$ cat src/rtl/uart_tx_arbiter.sv
// Shares one UART transmitter among N_REQ byte sources, with message lock and a tx_done watchdog.
// Optional: define TX_ARB_RR_EN for round-robin arbitration; otherwise fixed priority (index 0 highest).
module uart_tx_arbiter #(
    parameter int N_REQ   = 3,
    parameter int TIMEOUT = 20000,
    localparam int OW     = (N_REQ > 1) ? $clog2(N_REQ) : 1
) (
    input  logic               clk,
    input  logic               rst,
    input  logic [N_REQ-1:0]   req,
    input  logic [N_REQ-1:0]   req_last,
    input  logic [8*N_REQ-1:0] req_byte,
    output logic [N_REQ-1:0]   ack,
    input  logic               tx_done,
    output logic [7:0]         out_byte,
    output logic               uart_tx_go,
    output logic               busy,
    output logic [OW-1:0]      owner,
    output logic               locked,
    output logic               tx_timeout
);
    localparam int WW = $clog2(TIMEOUT + 1);

    typedef enum logic {IDLE, BUSY} state_t;

    state_t           state_q, state_d;
    logic [WW-1:0]    wdog_q, wdog_d;
    logic [7:0]       byte_d;
    logic             go_d;
    logic [N_REQ-1:0] ack_d;
    logic             busy_d;
    logic [OW-1:0]    owner_d;
    logic             locked_d;
    logic             tout_d;
    logic             gnt_any;
    logic [OW-1:0]    gnt_idx;
    logic [7:0]       sel_byte;
    logic             sel_last;
    logic             wdog_hit;
`ifdef TX_ARB_RR_EN
    logic [OW-1:0]    rr_q, rr_d;
`endif

    assign wdog_hit = (wdog_q == WW'(TIMEOUT - 1));

    // A held lock restricts the candidate set to the current owner.
    always_comb begin
        gnt_any = 1'b0;
        gnt_idx = '0;
        if (locked) begin
            gnt_any = req[owner];
            gnt_idx = owner;
        end else begin
`ifdef TX_ARB_RR_EN
            for (int k = N_REQ - 1; k >= 0; k--) begin
                if (req[(int'(rr_q) + k) % N_REQ]) begin
                    gnt_any = 1'b1;
                    gnt_idx = OW'((int'(rr_q) + k) % N_REQ);
                end
            end
`else
            for (int k = N_REQ - 1; k >= 0; k--) begin
                if (req[k]) begin
                    gnt_any = 1'b1;
                    gnt_idx = OW'(k);
                end
            end
`endif
        end
    end

    always_comb begin
        sel_byte = '0;
        sel_last = 1'b0;
        for (int k = 0; k < N_REQ; k++) begin
            if (gnt_idx == OW'(k)) begin
                sel_byte = req_byte[8*k +: 8];
                sel_last = req_last[k];
            end
        end
    end

    always_comb begin
        state_d  = state_q;
        wdog_d   = wdog_q;
        byte_d   = out_byte;
        go_d     = 1'b0;
        ack_d    = '0;
        busy_d   = busy;
        owner_d  = owner;
        locked_d = locked;
        tout_d   = 1'b0;
`ifdef TX_ARB_RR_EN
        rr_d     = rr_q;
`endif
        case (state_q)
            IDLE: begin
                if (gnt_any) begin
                    byte_d   = sel_byte;
                    go_d     = 1'b1;
                    ack_d    = N_REQ'(1) << gnt_idx;
                    owner_d  = gnt_idx;
                    busy_d   = 1'b1;
                    locked_d = !sel_last;
                    wdog_d   = '0;
                    state_d  = BUSY;
`ifdef TX_ARB_RR_EN
                    if (!locked) begin
                        rr_d = (gnt_idx == OW'(N_REQ - 1)) ? '0 : gnt_idx + 1'b1;
                    end
`endif
                end else if (locked) begin
                    // Owner went quiet mid-message; release the lock if it stays quiet too long.
                    if (wdog_hit) begin
                        tout_d   = 1'b1;
                        locked_d = 1'b0;
                        wdog_d   = '0;
                    end else begin
                        wdog_d = wdog_q + 1'b1;
                    end
                end else begin
                    wdog_d = '0;
                end
            end
            BUSY: begin
                // tx_done in the go cycle belongs to nothing we started, so it is ignored.
                if (!uart_tx_go && tx_done) begin
                    busy_d  = 1'b0;
                    wdog_d  = '0;
                    state_d = IDLE;
                end else if (wdog_hit) begin
                    tout_d   = 1'b1;
                    busy_d   = 1'b0;
                    locked_d = 1'b0;
                    wdog_d   = '0;
                    state_d  = IDLE;
                end else begin
                    wdog_d = wdog_q + 1'b1;
                end
            end
            default: state_d = IDLE;
        endcase
    end

    always_ff @(posedge clk or negedge rst) begin
        if (!rst) begin
            state_q    <= IDLE;
            wdog_q     <= '0;
            out_byte   <= '0;
            uart_tx_go <= 1'b0;
            ack        <= '0;
            busy       <= 1'b0;
            owner      <= '0;
            locked     <= 1'b0;
            tx_timeout <= 1'b0;
        end else begin
            state_q    <= state_d;
            wdog_q     <= wdog_d;
            out_byte   <= byte_d;
            uart_tx_go <= go_d;
            ack        <= ack_d;
            busy       <= busy_d;
            owner      <= owner_d;
            locked     <= locked_d;
            tx_timeout <= tout_d;
        end
    end

`ifdef TX_ARB_RR_EN
    always_ff @(posedge clk or negedge rst) begin
        if (!rst) begin
            rr_q <= '0;
        end else begin
            rr_q <= rr_d;
        end
    end
`endif

endmodule

$ cat config.mk
export PLATFORM = ihp-sg13g2
export DESIGN_NAME = uart_tx_arbiter
export DESIGN_NICKNAME = d
export VERILOG_FILES = /design/src/rtl/uart_tx_arbiter.sv
export SDC_FILE = /design/constraint.sdc
export NUM_CORES = 1
export LEC_CHECK = 0
export BUFFER_PORTS_ARGS = -buffer_cell sg13g2_buf_4
export CAP_MARGIN = 20
export CORE_AREA = 25 25 100 103
export CTS_CLUSTER_SIZE = 7
export DETAILED_ROUTE_END_ITERATION = 10
export DIE_AREA = 0 0 125 128
export PLACE_DENSITY = 0.84
export SLEW_MARGIN = 0
export SYNTH_ARGS = -nofsm -noshare
export SYNTH_HDL_FRONTEND = slang
export SYNTH_SLANG_ARGS = --single-unit
$ cat constraint.sdc
create_clock -name clk -period 2.6 [get_ports clk]
set_clock_uncertainty 0.05 [all_clocks]
set_input_delay 0.13 -clock clk [delete_from_list [all_inputs] [get_ports clk]]
set_output_delay 0.13 -clock clk [all_outputs]
set_load 0.005 [all_outputs]
Word level (Yosys, flattened, before mapping)
Cells that the tools add are included.
- word-level logic and storage cells: 68
- input port bits: 33
- register bits: 33
- output and inout port bits: 17
- equality and inequality tests: 7
- reduce and logical (&&, ||, !) cells: 7
- multiplexer cells: 41
- shift-type cells: 1
- $lt $le $gt $ge: 1
- bitwise operators: 1
- $add $sub $neg: 1
- operators with widths (operator ; number):
    two-way mux 15 bit ; 4
    one-hot mux 15 bit (2 select lines) ; 1
    two-way mux 8 bit ; 3
    two-way mux 1 bit ; 22
    adder 15 x 1 -> 15 bit (second input constant) ; 1
    == test 15 bit (second input constant) ; 1
    two-way mux 2 bit ; 4
    one-hot mux 1 bit (2 select lines) ; 4
    two-way mux 3 bit ; 2
    AND reduction 2 bit ; 3
    != test 2 bit (second input constant) ; 2
    less-than comparator 2 x 3 -> 1 bit (second input constant) ; 1
    != test 3 x 1 -> 1 bit (second input constant) ; 1
    left shift 1 x 2 -> 3 bit (first input constant) ; 1
    binary-select mux 1 bit (select 2 bit) ; 1
    == test 2 x 1 -> 1 bit (second input constant) ; 1
    == test 2 bit (second input constant) ; 1
    logical NOT 1 bit ; 2
    logical NOT 2 bit ; 1
    != test 2 x 1 -> 1 bit (second input constant) ; 1
    logical AND 1 bit ; 1
    inverter 1 bit ; 1

Logic depth before layout (Yosys ltp)
Gate-level depths: netlist of the first run.
- word-level depth: 11
- depth in mapped cells: 7

Worst setup path before layout of the first run
OpenSTA, ideal clock, no wires.
- path kind: reg2reg
- start: register locked
- end: register out_byte[0]
- period minus slack after synthesis: 1.083 ns
- data arrival time: 0.907 ns
- data required time: 2.424 ns
- path slack: 1.517 ns
- stages on the path, launching flop included: 7
- cells stage by stage: dfrbpq_1 -> nor2_1 -> a22oi_1 -> buf_4 -> mux2_1 -> a22oi_1 -> a21oi_1
- word-level cells in the longest chain between the ends: 5
- elaborated cells between the ends (all ways): 9
- ends and longest elaborated chain (element ; line ; text):
    from (decl) ; 19 ; output logic locked,
    from (signal assigned) ; 164 ; locked <= locked_d;
    two-way mux 2 bit ; 50 ; if (locked) begin
    logical NOT 2 bit ; 76 ; if (gnt_idx == OW'(k)) begin
    two-way mux 8 bit (3 in a row) ; 76 ;
    to (signal assigned) ; 159 ; out_byte <= byte_d;
    to (decl) ; 15 ; output logic [7:0] out_byte,
Parallel ways exist; a longest one is shown, timed or not.
A chain may end at the register's enable or synchronous reset.

Final worst setup path of the first run
- start: register owner[1]
- end: register ack[0]
- word-level cells in the longest chain between the ends: 5
- elaborated cells between the ends (all ways): 7
- ends and longest elaborated chain (element ; line ; text):
    from (decl) ; 18 ; output logic [OW-1:0] owner,
    from (signal assigned) ; 163 ; owner <= owner_d;
    binary-select mux 1 bit (select 2 bit) ; 51 ; gnt_any = req[owner];
    two-way mux 1 bit (not written as such) ; 51 ;
    two-way mux 1 bit ; 50 ;
    two-way mux 3 bit * ; 98 ; if (gnt_any) begin
    two-way mux 3 bit * ; 96 ; case (state_q)
    net ack_d[0] ; 30 ; logic [N_REQ-1:0] ack_d;
    to (signal assigned) ; 161 ; ack <= ack_d;
    to (decl) ; 13 ; output logic [N_REQ-1:0] ack,
The timed path passes the listed nets; every way through them passes the cells marked *. The select of a mux whose other input is x is not followed.

==> summary.md, run 1 <==
| Metric | Value |
|---|---|
| Inserted Clock Buffers | 9 |
| Initial DRC count | 65 |
| Routed len/inst | 25.4 um |
| CTS clk-pin slew, worst paths | 0.04 ns |
| Final Max Slew Viols | 0 |
| Hold buffer count at cts | 0 |
| Post-CTS Setup Inserts | 0 |
| CTS H-tree lvls | 3 |
| Critical Path Start Type | register |
| Pwr dens | 429 nW/um^2 |
| WL final | 5.94 mm |
| Grt total ovfl | 0 |
| Clock net sink count | 33 |
| Mapped Cells | 163 |
| Layout Cells excl Fill | 234 |
| IO Pins | 50 |
| Finish-stage setup viols | 0 |
| Outcome | finished, final reports clean |
| Critical Path RT | 2.64 ns |
| Initial antenna violation count | 0 |
| Final estimated routing congestion in global placement | 0.561 |
| Clock latency at the later pin of the worst-skew pair | 0.21 ns |
| Vias in the first global route | 1455 |
| Synth Area per Inst | 18.7 sq um |
| Max-fanout violation count | 0 |
| Via/cell ratio | 5.85 |
| First-pass GRT wire length | 9.45 mm |
| # placed instances | 218 |
| Syn nets | 196 |
| PnR worst setup slack | 1.14 ns |
| Setup Crit Path Kind | register to register |
| # fillers | 253 |
| DR vias | 1368 |
| Final hold violation count | 0 |
| Seq/Total Area, Yosys | 53.1% |
| Sw Ratio | 23.9% |
| Worst slew margin | 89.0% |
| Final min period | 1.46 ns |
| Top_reg_cell synth | dfrbpq_1 |
| Die Area | 16000 sq um |
| VDD IR max | 2.20 mV |
| DRC errors left | 0 |
| Pint | 1.29 mW |
| Tightest Pin Transition | 0.276 ns |
| Combinational Power Share | 29.2% |
| Area growth, synth to finish | 29.4% |
| HP Class | input port to async pin |
| Sequential share of power | 55.5% |
| Number of cell rows | 20 |
| Number of synthesized register bits | 33 |
| Largest net degree at the start of global routing | 9 |
| Cts repair resizes | 0 |
| Core Footprint | 5620 sq um |
| Pre-CTS setup slack | 1.20 ns |
| RSZ-0062 raised after global routing | no |
| Mapped Area | 3050 sq um |
| F_max | 685 MHz |
| R2R Setup Slk | 1.14 ns |
| Setup TNS | 0 ns |
| GRT Util Overall | 5.32% |
| First-pass iteration count of the detailed router | 4 |
| CP Max Fanout | 8 |
| Initial Utilization | 54.2% |
| Share of cells above drive strength 1 | 26.5% |
| ANT cells | 0 |
| Die width | 125 um |
| IO buf count | 49 |
| NumNets Final | 262 |
| Synth warn | 1 |
| Sequential Area | 1620 sq um |
| LEAKAGE | 135 nW |
| MaxCap Viol Count | 0 |
| Antenna viol nets, final | 0 |
| Data arrival, critical path | 1.50 ns |
| Netlist cell types | 28 |
| Root Driver | buf_4 |
| Clk buf depth | 2 |
| Switching pwr | 0.405 mW |
| Area occupied by multi-input gates | 1330 sq um |
| CP endpoint kind | register |
| N_taps | 0 |
| Fin crit share | 56.1% |
| Die height | 128 um |
| Post-DP HPWL | 4.91 mm |
| Clk pwr share | 15.3% |
| CTS tree | done |
cell usage in the layout (no fill, tap or decap), types with 2 or more instances in the layout:
cell,Yosys,routed
a21oi_1,11,11
nand4_1,4,4
inv_1,4,11
nand3_1,5,5
nor4_1,2,2
nand2b_1,3,3
a22oi_1,9,9
nor2b_1,14,14
and3_1,2,2
dfrbpq_1,33,33
buf_1,0,12
mux2_1,13,13
nor3_1,6,6
xor2_1,9,9
xnor2_1,5,5
nor2_1,15,15
nand3b_1,4,4
nor3_2,2,2
nand2_1,6,6
a21o_1,2,2
buf_4,3,58
and4_1,2,2
metrics by stage:
step                utilization [%]  area (sq um)  hold slack [ns]  total power, mW
floorplan                         -          3050            0.177             1.22
global placement               67.1          3770            0.243             1.43
detailed placement             67.1          3770            0.248             1.44
CTS                            70.1          3940           0.0678             1.70
global route                   70.1          3940           0.0577             1.79
finish                         70.1          3940           0.0736             1.69
power by group through the flow:
stage,clock (mW),sequential (mW),combinational (mW)
5_1_grt,0.288,0.952,0.546
3_5_place_dp,0,0.947,0.497
6_report,0.258,0.938,0.493
4_1_cts,0.264,0.939,0.500
3_3_place_gp,0,0.940,0.486
2_1_floorplan,0,0.932,0.288
per-layer routing:
layer	GRT usage, %	wire length, um
Metal3	8.69	2830
Metal5	0	0
Metal4	0	150
Metal2	13.2	2960
synthesized netlist by cell type, types with 3 or more instances:
master / number / area share, %
dfrbpq_1: 33 / 53
nor2_1: 15 / 3.6
nor2b_1: 14 / 4.2
mux2_1: 13 / 7.7
a21oi_1: 11 / 3.3
a22oi_1: 9 / 3.2
xor2_1: 9 / 4.3
nand2_1: 6 / 1.4
nor3_1: 6 / 1.8
nand3_1: 5 / 1.5
xnor2_1: 5 / 2.4
inv_1: 4 / 0.71
nand3b_1: 4 / 1.7
nand4_1: 4 / 1.4
buf_2: 3 / 0.89
buf_4: 3 / 1.4
nand2b_1: 3 / 0.89
registers in the layout (all words and copies together), names as in the netlist:
signal      flops
owner           2
locked          1
state_q         1
out_byte        8
wdog_q         15
busy            1
uart_tx_go      1
ack             3
tx_timeout      1
critical path, cell delays in order, from the launching register on:
cell and delay (ns):
dfrbpq_1 0.25, nand2b_1 0.12, a22oi_1 0.12, nand3b_1 0.27, buf_1 0.19, inv_2 0.05, buf_1 0.15, and3_1 0.14
cells by family (layout without fill, tap and decap cells):
group                     after synthesis  count (layout)  share of synthesized area (%)
AOI/OAI and AO/OA                      24              24                           8.09
xor gates and xnor gates               14              14                           6.67
buffers and inverters                  11              82                           3.28
DFF                                    33              33                           53.1
muxes                                  13              13                           7.74
and+or+nand+nor                        68              68                           21.1
cell type report:
cell class,instances,area share (%)
clock buffers,9,3.31
multi-input cells,119,33.7
repair buffers,61,20.2
flip-flops and latches,33,41.0
clock inverters,7,0.966
inverters,5,0.736
worst paths after layout:
| check | from | end | cells past startpoint |
|---|---|---|---|
| worst max-delay path | owner[1]$_DFFE_PN0P_ | ack[0]$_DFF_PN0_ | 7 |
| worst min-delay path | rst | owner[0]$_DFFE_PN0P_ | 1 |
| worst max register to register | owner[1]$_DFFE_PN0P_ | ack[0]$_DFF_PN0_ | 7 |
| worst min register to register | out_byte[4]$_DFFE_PN0P_ | out_byte[4]$_DFFE_PN0P_ | 2 |
| max in group asynchronous | rst | wdog_q[6]$_DFF_PN0_ | 3 |
| min in group clk | req_byte[14] | out_byte[6]$_DFFE_PN0P_ | 3 |
Note: power is estimated with default switching activity, not from simulation.
==> run 2: changes to the inputs <==
Settings changed: CORE_AREA 25 25 100 103 to 25 25 106 109, DIE_AREA 0 0 125 128 to 0 0 131 134, PLACE_DENSITY 0.84 to 0.76.
Clock period 2.6 ns to 1.32 ns, I/O delays scaled along.
==> run 2 against run 1 <==
Global-route usage fell by 0.26 points. Via count rose by 0.51%. Final cell count up 2.1%. Setup slack got worse by 1.0 ns. Count of clock-buffer cells in the layout is the same. Clock power grew 94%. Maximum frequency grew 23%. Register-to-register slack got worse by 1.0 ns. Critical path type unchanged.
==> summary.md, run 2 (synthesis gave the netlist of run 1 again) <==
| Metric | Value |
|---|---|
| DR vias | 1375 (+0.51%) |
| Buffers & Inverters on Critical Path | 1 (-2) |
| DRC errors left | 0 (unchanged) |
| PnR worst setup slack | 0.130 ns (-1.01 ns) |
| Largest net degree at the start of global routing | 9 (unchanged) |
| WL final | 6.12 mm (+2.9%) |
| Area growth, synth to finish | 31.3% |
| ANT cells | 0 (unchanged) |
| CTS tree | done |
| IO buf count | 49 (unchanged) |
| Root Driver | buf_4 |
| Reg2reg path depth | 6 (-1) |
| Pre-CTS setup slack | 0.0815 ns (-1.12 ns) |
| Core Footprint | 6360 sq um (+13%) |
| Final hold slack | 0.0251 ns (-0.0484 ns) |
| First-pass GRT wire length | 9.89 mm (+4.6%) |
| Worst slew margin | 90.9% (+1.9 points) |
| Final estimated routing congestion in global placement | 0.580 (+3.4%) |
| F_max | 840 MHz (+23%) |
| Tightest Pin Transition | 0.228 ns (-0.0480 ns) |
| GRT Util Overall | 5.06% (-0.26 points) |
| Via/cell ratio | 5.75 (-1.6%) |
| Metal3 WL post-DR | 2.75 mm (-2.7%) |
| Clock net sink count | 33 (unchanged) |
| Inserted Clock Buffers | 9 (unchanged) |
| Most frequent cells in the layout | buf_4 (59), dfrbpq_1 (33), nor2_1 (15) |
| RSZ-0062 raised after global routing | no |
| Final Max Slew Viols | 0 (unchanged) |
| Placed Area | 3800 sq um (+0.67%) |
| Max-fanout violation count | 0 (unchanged) |
| Metal2 wire length | 3.20 mm (+7.9%) |
| CTS H-tree lvls | 3 (unchanged) |
| Final Cell Area | 4000 sq um (+1.4%) |
| Worst-path cell chain | mux2_1 -> nand2b_1 -> nand3_1 -> mux2_1 -> buf_1 -> nor3_1 |
| Critical Path RT | 1.35 ns (-1.29 ns) |
| Most common cell after layout, fill and taps aside | buf_4 |
| Worst Hold Depth | 3 |
| Share of cells above drive strength 1 | 27.2% (+0.70 points) |
| Vias in the first global route | 1520 (+4.5%) |
| Max reg flops | 15 (unchanged) |
| # fillers | 317 (+25%) |
| Crit path max-delay family | multiplexers |
| Post-DP HPWL | 5.08 mm (+3.4%) |
| Final hold violation count | 0 (unchanged) |
| Critical Path Max Stage Delay | 0.24 ns (-0.03 ns) |
| Initial DRC count | 45 (-31%) |
| Top cell by count, worst path | mux2_1 |
| Post-Route Utilization | 62.8% (-7.3 points) |
| CP startpoint | owner[0]$_DFFE_PN0P_ |
| Reg with most FFs | wdog_q |
| Worst path slowest cell | dfrbpq_1 |
| NumNets Final | 267 (+1.9%) |
| Data arrival, critical path | 1.22 ns (-0.28 ns) |
| VDD IR max | 5.60 mV (+160%) |
| Final min period | 1.19 ns (-0.269 ns) |
| Setup Crit Path Kind | register to register |
| Critical Path Start Type | register |
| HP Class | input port to register |
| N_taps | 0 (unchanged) |
| First-pass iteration count of the detailed router | 4 (unchanged) |
| FF-to-FF Start | owner[0]$_DFFE_PN0P_ |
| Outcome | finished, final reports clean |
| Die height | 134 um (+4.7%) |
| LEAKAGE | 177 nW (+31%) |
| Number of cell rows | 21 (+5.0%) |
| IO Pins | 50 (unchanged) |
| CP endpoint kind | register |
| Setup TNS | 0 ns (unchanged) |
| Initial Utilization | 47.9% (-6.3 points) |
| Clock latency at the later pin of the worst-skew pair | 0.21 ns (about the same) |
| Antenna viol nets, final | 0 (unchanged) |
| Clk buf depth | 2 (unchanged) |
| Finish-stage setup viols | 0 (unchanged) |
| Die Area | 17600 sq um (+9.7%) |
| Worst Hold Path EP | out_byte[2]$_DFFE_PN0P_ |
| Regs by FF count | wdog_q: 15 flops, out_byte: 8 flops, ack: 3 flops |
| R2R Setup Slk | 0.13 ns (-1.01 ns) |
| Die width | 131 um (+4.8%) |
| Grt total ovfl | 0 (unchanged) |
| Metal4 WL | 162 um (+8.0%) |
| MaxCap Viol Count | 0 (unchanged) |
| Initial antenna violation count | 0 (unchanged) |
| R2R Path End | wdog_q[10]$_DFF_PN0_ |
| CTS clk-pin slew, worst paths | 0.04 ns (about the same) |
| Worst Hold Launch | req_byte[10] |
| CP Max Fanout | 8 (unchanged) |
| Routed len/inst | 25.6 um (+0.72%) |
| Fin crit share | 90.2% (+34 points) |
| Pwr dens | 841 nW/um^2 (+96%) |
-- run 2: report_power, final --
group          switching [mW]  total (mW)  internal [mW]
clock                   0.235       0.500          0.265
sequential              0.139        1.85           1.71
combinational           0.427        1.01          0.585
total                   0.801        3.36           2.56
-- run 2: per-stage QoR --
step / power (mW) / std cells
6_report: 3.36 / 239
5_1_grt: 3.57 / 239
4_1_cts: 3.38 / 237
3_5_place_dp: 2.87 / 221
3_3_place_gp: 2.83 / 221
2_1_floorplan: 2.40 / 163
-- run 2: metal layers --
layer   vias to the layer above  global-route usage, %  share of wire [%]
Metal5                        -                      0                  0
Metal1                      748                      -                  -
Metal2                      596                   12.5                 52
Metal4                        0                      0                2.6
Metal3                       31                   8.27                 45
-- run 2: timing repair --
action	CTS	global route
endpoints found under the hold margin	0	5
resized for setup	0	0
setup buffers	0	1
hold buffers	0	1
setup endpoints to repair	0	8
-- run 2: worst reg2reg max path: stages, from the launching register on --
cell	delay, ns
dfrbpq_1	0.24
mux2_1	0.18
nand2b_1	0.04
nand3_1	0.11
mux2_1	0.16
buf_1	0.16
nor3_1	0.12
-- run 2: cell type report --
cell class,instances,area [sq um],share of cell area [%]
clock inverter,7,38.1,0.953
inverter,5,29.0,0.726
clock buffer,9,131,3.27
timing repair buffer,66,855,21.4
multi-input combinational,119,1330,33.3
sequential,33,1620,40.4
-- run 2: worst max path at each step --
stage,to,slack (ns),cells past startpoint
finish,wdog_q[10]$_DFF_PN0_,0.13,6
global route,wdog_q[14]$_DFF_PN0_,0.01,5
CTS,ack[0]$_DFF_PN0_,0.06,6
detailed placement,ack[0]$_DFF_PN0_,0.08,6
global placement,ack[0]$_DFF_PN0_,0.09,6
floorplan,out_byte[0]$_DFFE_PN0P_,0.24,6
==> run 3: changes to the inputs <==
Settings changed: CORE_AREA 25 25 106 109 to 25 25 98 119, CTS_CLUSTER_SIZE 7 to unset, DIE_AREA 0 0 131 134 to 0 0 123 144, PLACE_DENSITY 0.76 to 0.75.
==> run 3 against run 2 <==
Critical path depth decreased by 1. Largest power group unchanged. Sequential power hardly changed. Setup slack got worse by 0.034 ns. Sequential share of layout area is 0.39 points lower. Design area increased by 1.1%.
==> summary.md, run 3 (synthesis gave the netlist of run 1 again) <==
| Metric | Value |
|---|---|
| Outcome | finished, final reports clean |
| Worst-path cell chain | nand4_1 -> nor3_2 -> nand4_1 -> xnor2_1 -> nor3_2 |
| Setup TNS | 0 ns (unchanged) |
| Setup Crit Path Kind | register to register |
| IO buf count | 49 (unchanged) |
| Metal2 wire length | 3.35 mm (+4.6%) |
| HP Class | input port to register |
| Final Cell Area | 4040 sq um (+1.1%) |
| Die Area | 17700 sq um (+0.90%) |
| Core Footprint | 6580 sq um (+3.3%) |
| LEAKAGE | 188 nW (+6.2%) |
| Placed Area | 3830 sq um (+0.76%) |
| Reg with most FFs | wdog_q |
| GRT Util Overall | 5.01% (-0.050 points) |
| Vias in the first global route | 1477 (-2.8%) |
| # fillers | 337 (+6.3%) |
| Initial DRC count | 109 (+140%) |
| Metal4 WL | 128 um (-21%) |
| Routed len/inst | 25.9 um (+1.2%) |
| Finish-stage setup viols | 0 (unchanged) |
| Most frequent cells in the layout | buf_4 (58), dfrbpq_1 (32), buf_1 (18) |
| Critical Path RT | 1.36 ns (about the same) |
| Final Max Slew Viols | 0 (unchanged) |
| First-pass GRT wire length | 9.87 mm (-0.21%) |
| CP Max Fanout | 6 (-2) |
| Regs by FF count | wdog_q: 15 flops, out_byte: 8 flops, ack: 3 flops |
| Crit path max-delay family | simple AND/OR/NAND/NOR gates |
| Metal3 WL post-DR | 2.87 mm (+4.1%) |
| Clock latency at the later pin of the worst-skew pair | 0.22 ns (about the same) |
| First-pass iteration count of the detailed router | 4 (unchanged) |
| Initial antenna violation count | 0 (unchanged) |
| Reg2reg path depth | 5 (-1) |
| Die height | 144 um (+7.5%) |
| Total Power | 3.38 mW (+0.44%) |
| Inserted Clock Buffers | 9 (unchanged) |
| Clock net sink count | 33 (unchanged) |
| CTS clk-pin slew, worst paths | 0.04 ns (about the same) |
| Tightest Pin Transition | 0.220 ns (-0.00804 ns) |
| Final estimated routing congestion in global placement | 0.593 (+2.2%) |
| Critical Path Max Stage Delay | 0.24 ns (about the same) |
| Pwr dens | 835 nW/um^2 (-0.64%) |
| Root Driver | buf_4 |
| Clk buf depth | 2 (unchanged) |
| DR vias | 1396 (+1.5%) |
| CTS tree | done |
| Most common cell after layout, fill and taps aside | buf_4 |
| NumNets Final | 273 (+2.2%) |
| Initial Utilization | 46.3% (-1.5 points) |
| Max reg flops | 15 (unchanged) |
| Critical Path Start Type | register |
| FF-to-FF Start | wdog_q[0]$_DFF_PN0_ |
| Share of cells above drive strength 1 | 27.8% (+0.56 points) |
| Antenna viol nets, final | 0 (unchanged) |
| Buffers & Inverters on Critical Path | 0 (-1) |
| CP endpoint kind | register |
| Uppermost routed layer | Metal4 |
| DRC errors left | 0 (unchanged) |
| WL final | 6.34 mm (+3.7%) |
| ANT cells | 0 (unchanged) |
| Area occupied by multi-input gates | 1330 sq um (+0.14%) |
| Fin crit share | 92.7% (+2.6 points) |
| R2R Setup Slk | 0.1 ns (-0.03 ns) |
| Worst path slowest cell | dfrbpq_1 |
| Sequential Area | 1620 sq um (+0.11%) |
| Post-DP HPWL | 5.21 mm (+2.7%) |
| IO Pins | 50 (unchanged) |
| Worst Hold Depth | 3 (unchanged) |
| Max-fanout violation count | 0 (unchanged) |
| Worst Hold Path EP | out_byte[6]$_DFFE_PN0P_ |
| Final min period | 1.22 ns (+0.0340 ns) |
| Area growth, synth to finish | 32.7% |
| Number of cell rows | 24 (+14%) |
| R2R Path End | wdog_q[14]$_DFF_PN0_ |
| Worst Hold Launch | req_byte[14] |
| MaxCap Viol Count | 0 (unchanged) |
| Final hold violation count | 0 (unchanged) |
| CTS H-tree lvls | 3 (unchanged) |
| N_taps | 0 (unchanged) |
| F_max | 817 MHz (-2.8%) |
| Worst slew margin | 91.2% (+0.32 points) |
| Data arrival, critical path | 1.27 ns (+0.05 ns) |
| Grt total ovfl | 0 (unchanged) |
| Largest net degree at the start of global routing | 9 (unchanged) |
| # placed instances | 225 (+1.8%) |
| Via/cell ratio | 5.70 (-0.96%) |
| RSZ-0062 raised after global routing | no |
| Die width | 123 um (-6.1%) |
| Final hold slack | 0.0269 ns (+0.00174 ns) |
| VDD IR max | 10.7 mV (+90%) |
| Layout Cells excl Fill | 245 (+2.5%) |
==> run 3: cell count changes in the layout (fill, tap and decap cells not counted), sizes merged <==
| cell | before | now |
|---|---|---|
| buf | 74 | 80 |
==> run 3: timing repair <==
action                                 4_1_cts  5_1_grt
endpoints found under the hold margin        1        0
resized for setup                            0        3
setup endpoints to repair                    0       11
hold buffers                                 1        0
setup buffers                                0        3
==> run 3: worst max-delay path by stage <==
stage,startpoint,end,slack [ns],cells after the start
2_1_floorplan,locked$_DFFE_PN0P_,out_byte[0]$_DFFE_PN0P_,0.24,6
3_3_place_gp,locked$_DFFE_PN0P_,out_byte[2]$_DFFE_PN0P_,0.10,6
3_5_place_dp,locked$_DFFE_PN0P_,out_byte[7]$_DFFE_PN0P_,0.05,6
4_1_cts,locked$_DFFE_PN0P_,out_byte[7]$_DFFE_PN0P_,0.03,6
5_1_grt,locked$_DFFE_PN0P_,out_byte[0]$_DFFE_PN0P_,0.008,8
6_report,wdog_q[0]$_DFF_PN0_,wdog_q[14]$_DFF_PN0_,0.1,5
==> run 3: metrics by stage <==
| step | setup WS [ns] | utilization, % |
|---|---|---|
| after floorplan | 0.237 | - |
| after global placement | 0.103 | 58.2 |
| after detailed placement | 0.0461 | 58.2 |
| after CTS | 0.0296 | 61.0 |
| after global routing | 0.00804 | 61.5 |
| final | 0.0957 | 61.5 |
==> run 3: layout make-up <==
class / instances / share of cell area, %
Clock buffer: 9 / 3.23
Inverter: 5 / 0.718
Clock inverter: 7 / 0.943
Timing Repair Buffer: 72 / 22.1
Multi-Input combinational cell: 119 / 32.9
Sequential cell: 33 / 40.0
==> run 3: report_power, final <==
group	switching [mW]	total [mW]	internal [mW]
sequential	0.142	1.85	1.71
clock	0.241	0.506	0.265
combinational	0.420	1.02	0.596
total	0.803	3.38	2.57
==> run 3: metal layers <==
layer / track usage (%) / up-vias
Metal1: - / 757
Metal2: 12.5 / 617
Metal3: 8.06 / 22
Metal4: 0 / 0
Metal5: 0 / -
==> run 3: worst reg2reg max path, stage by stage (launching register included) <==
cell and delay, ns:
dfrbpq_1 0.24, nand4_1 0.19, nor3_2 0.23, nand4_1 0.18, xnor2_1 0.14, nor3_2 0.07
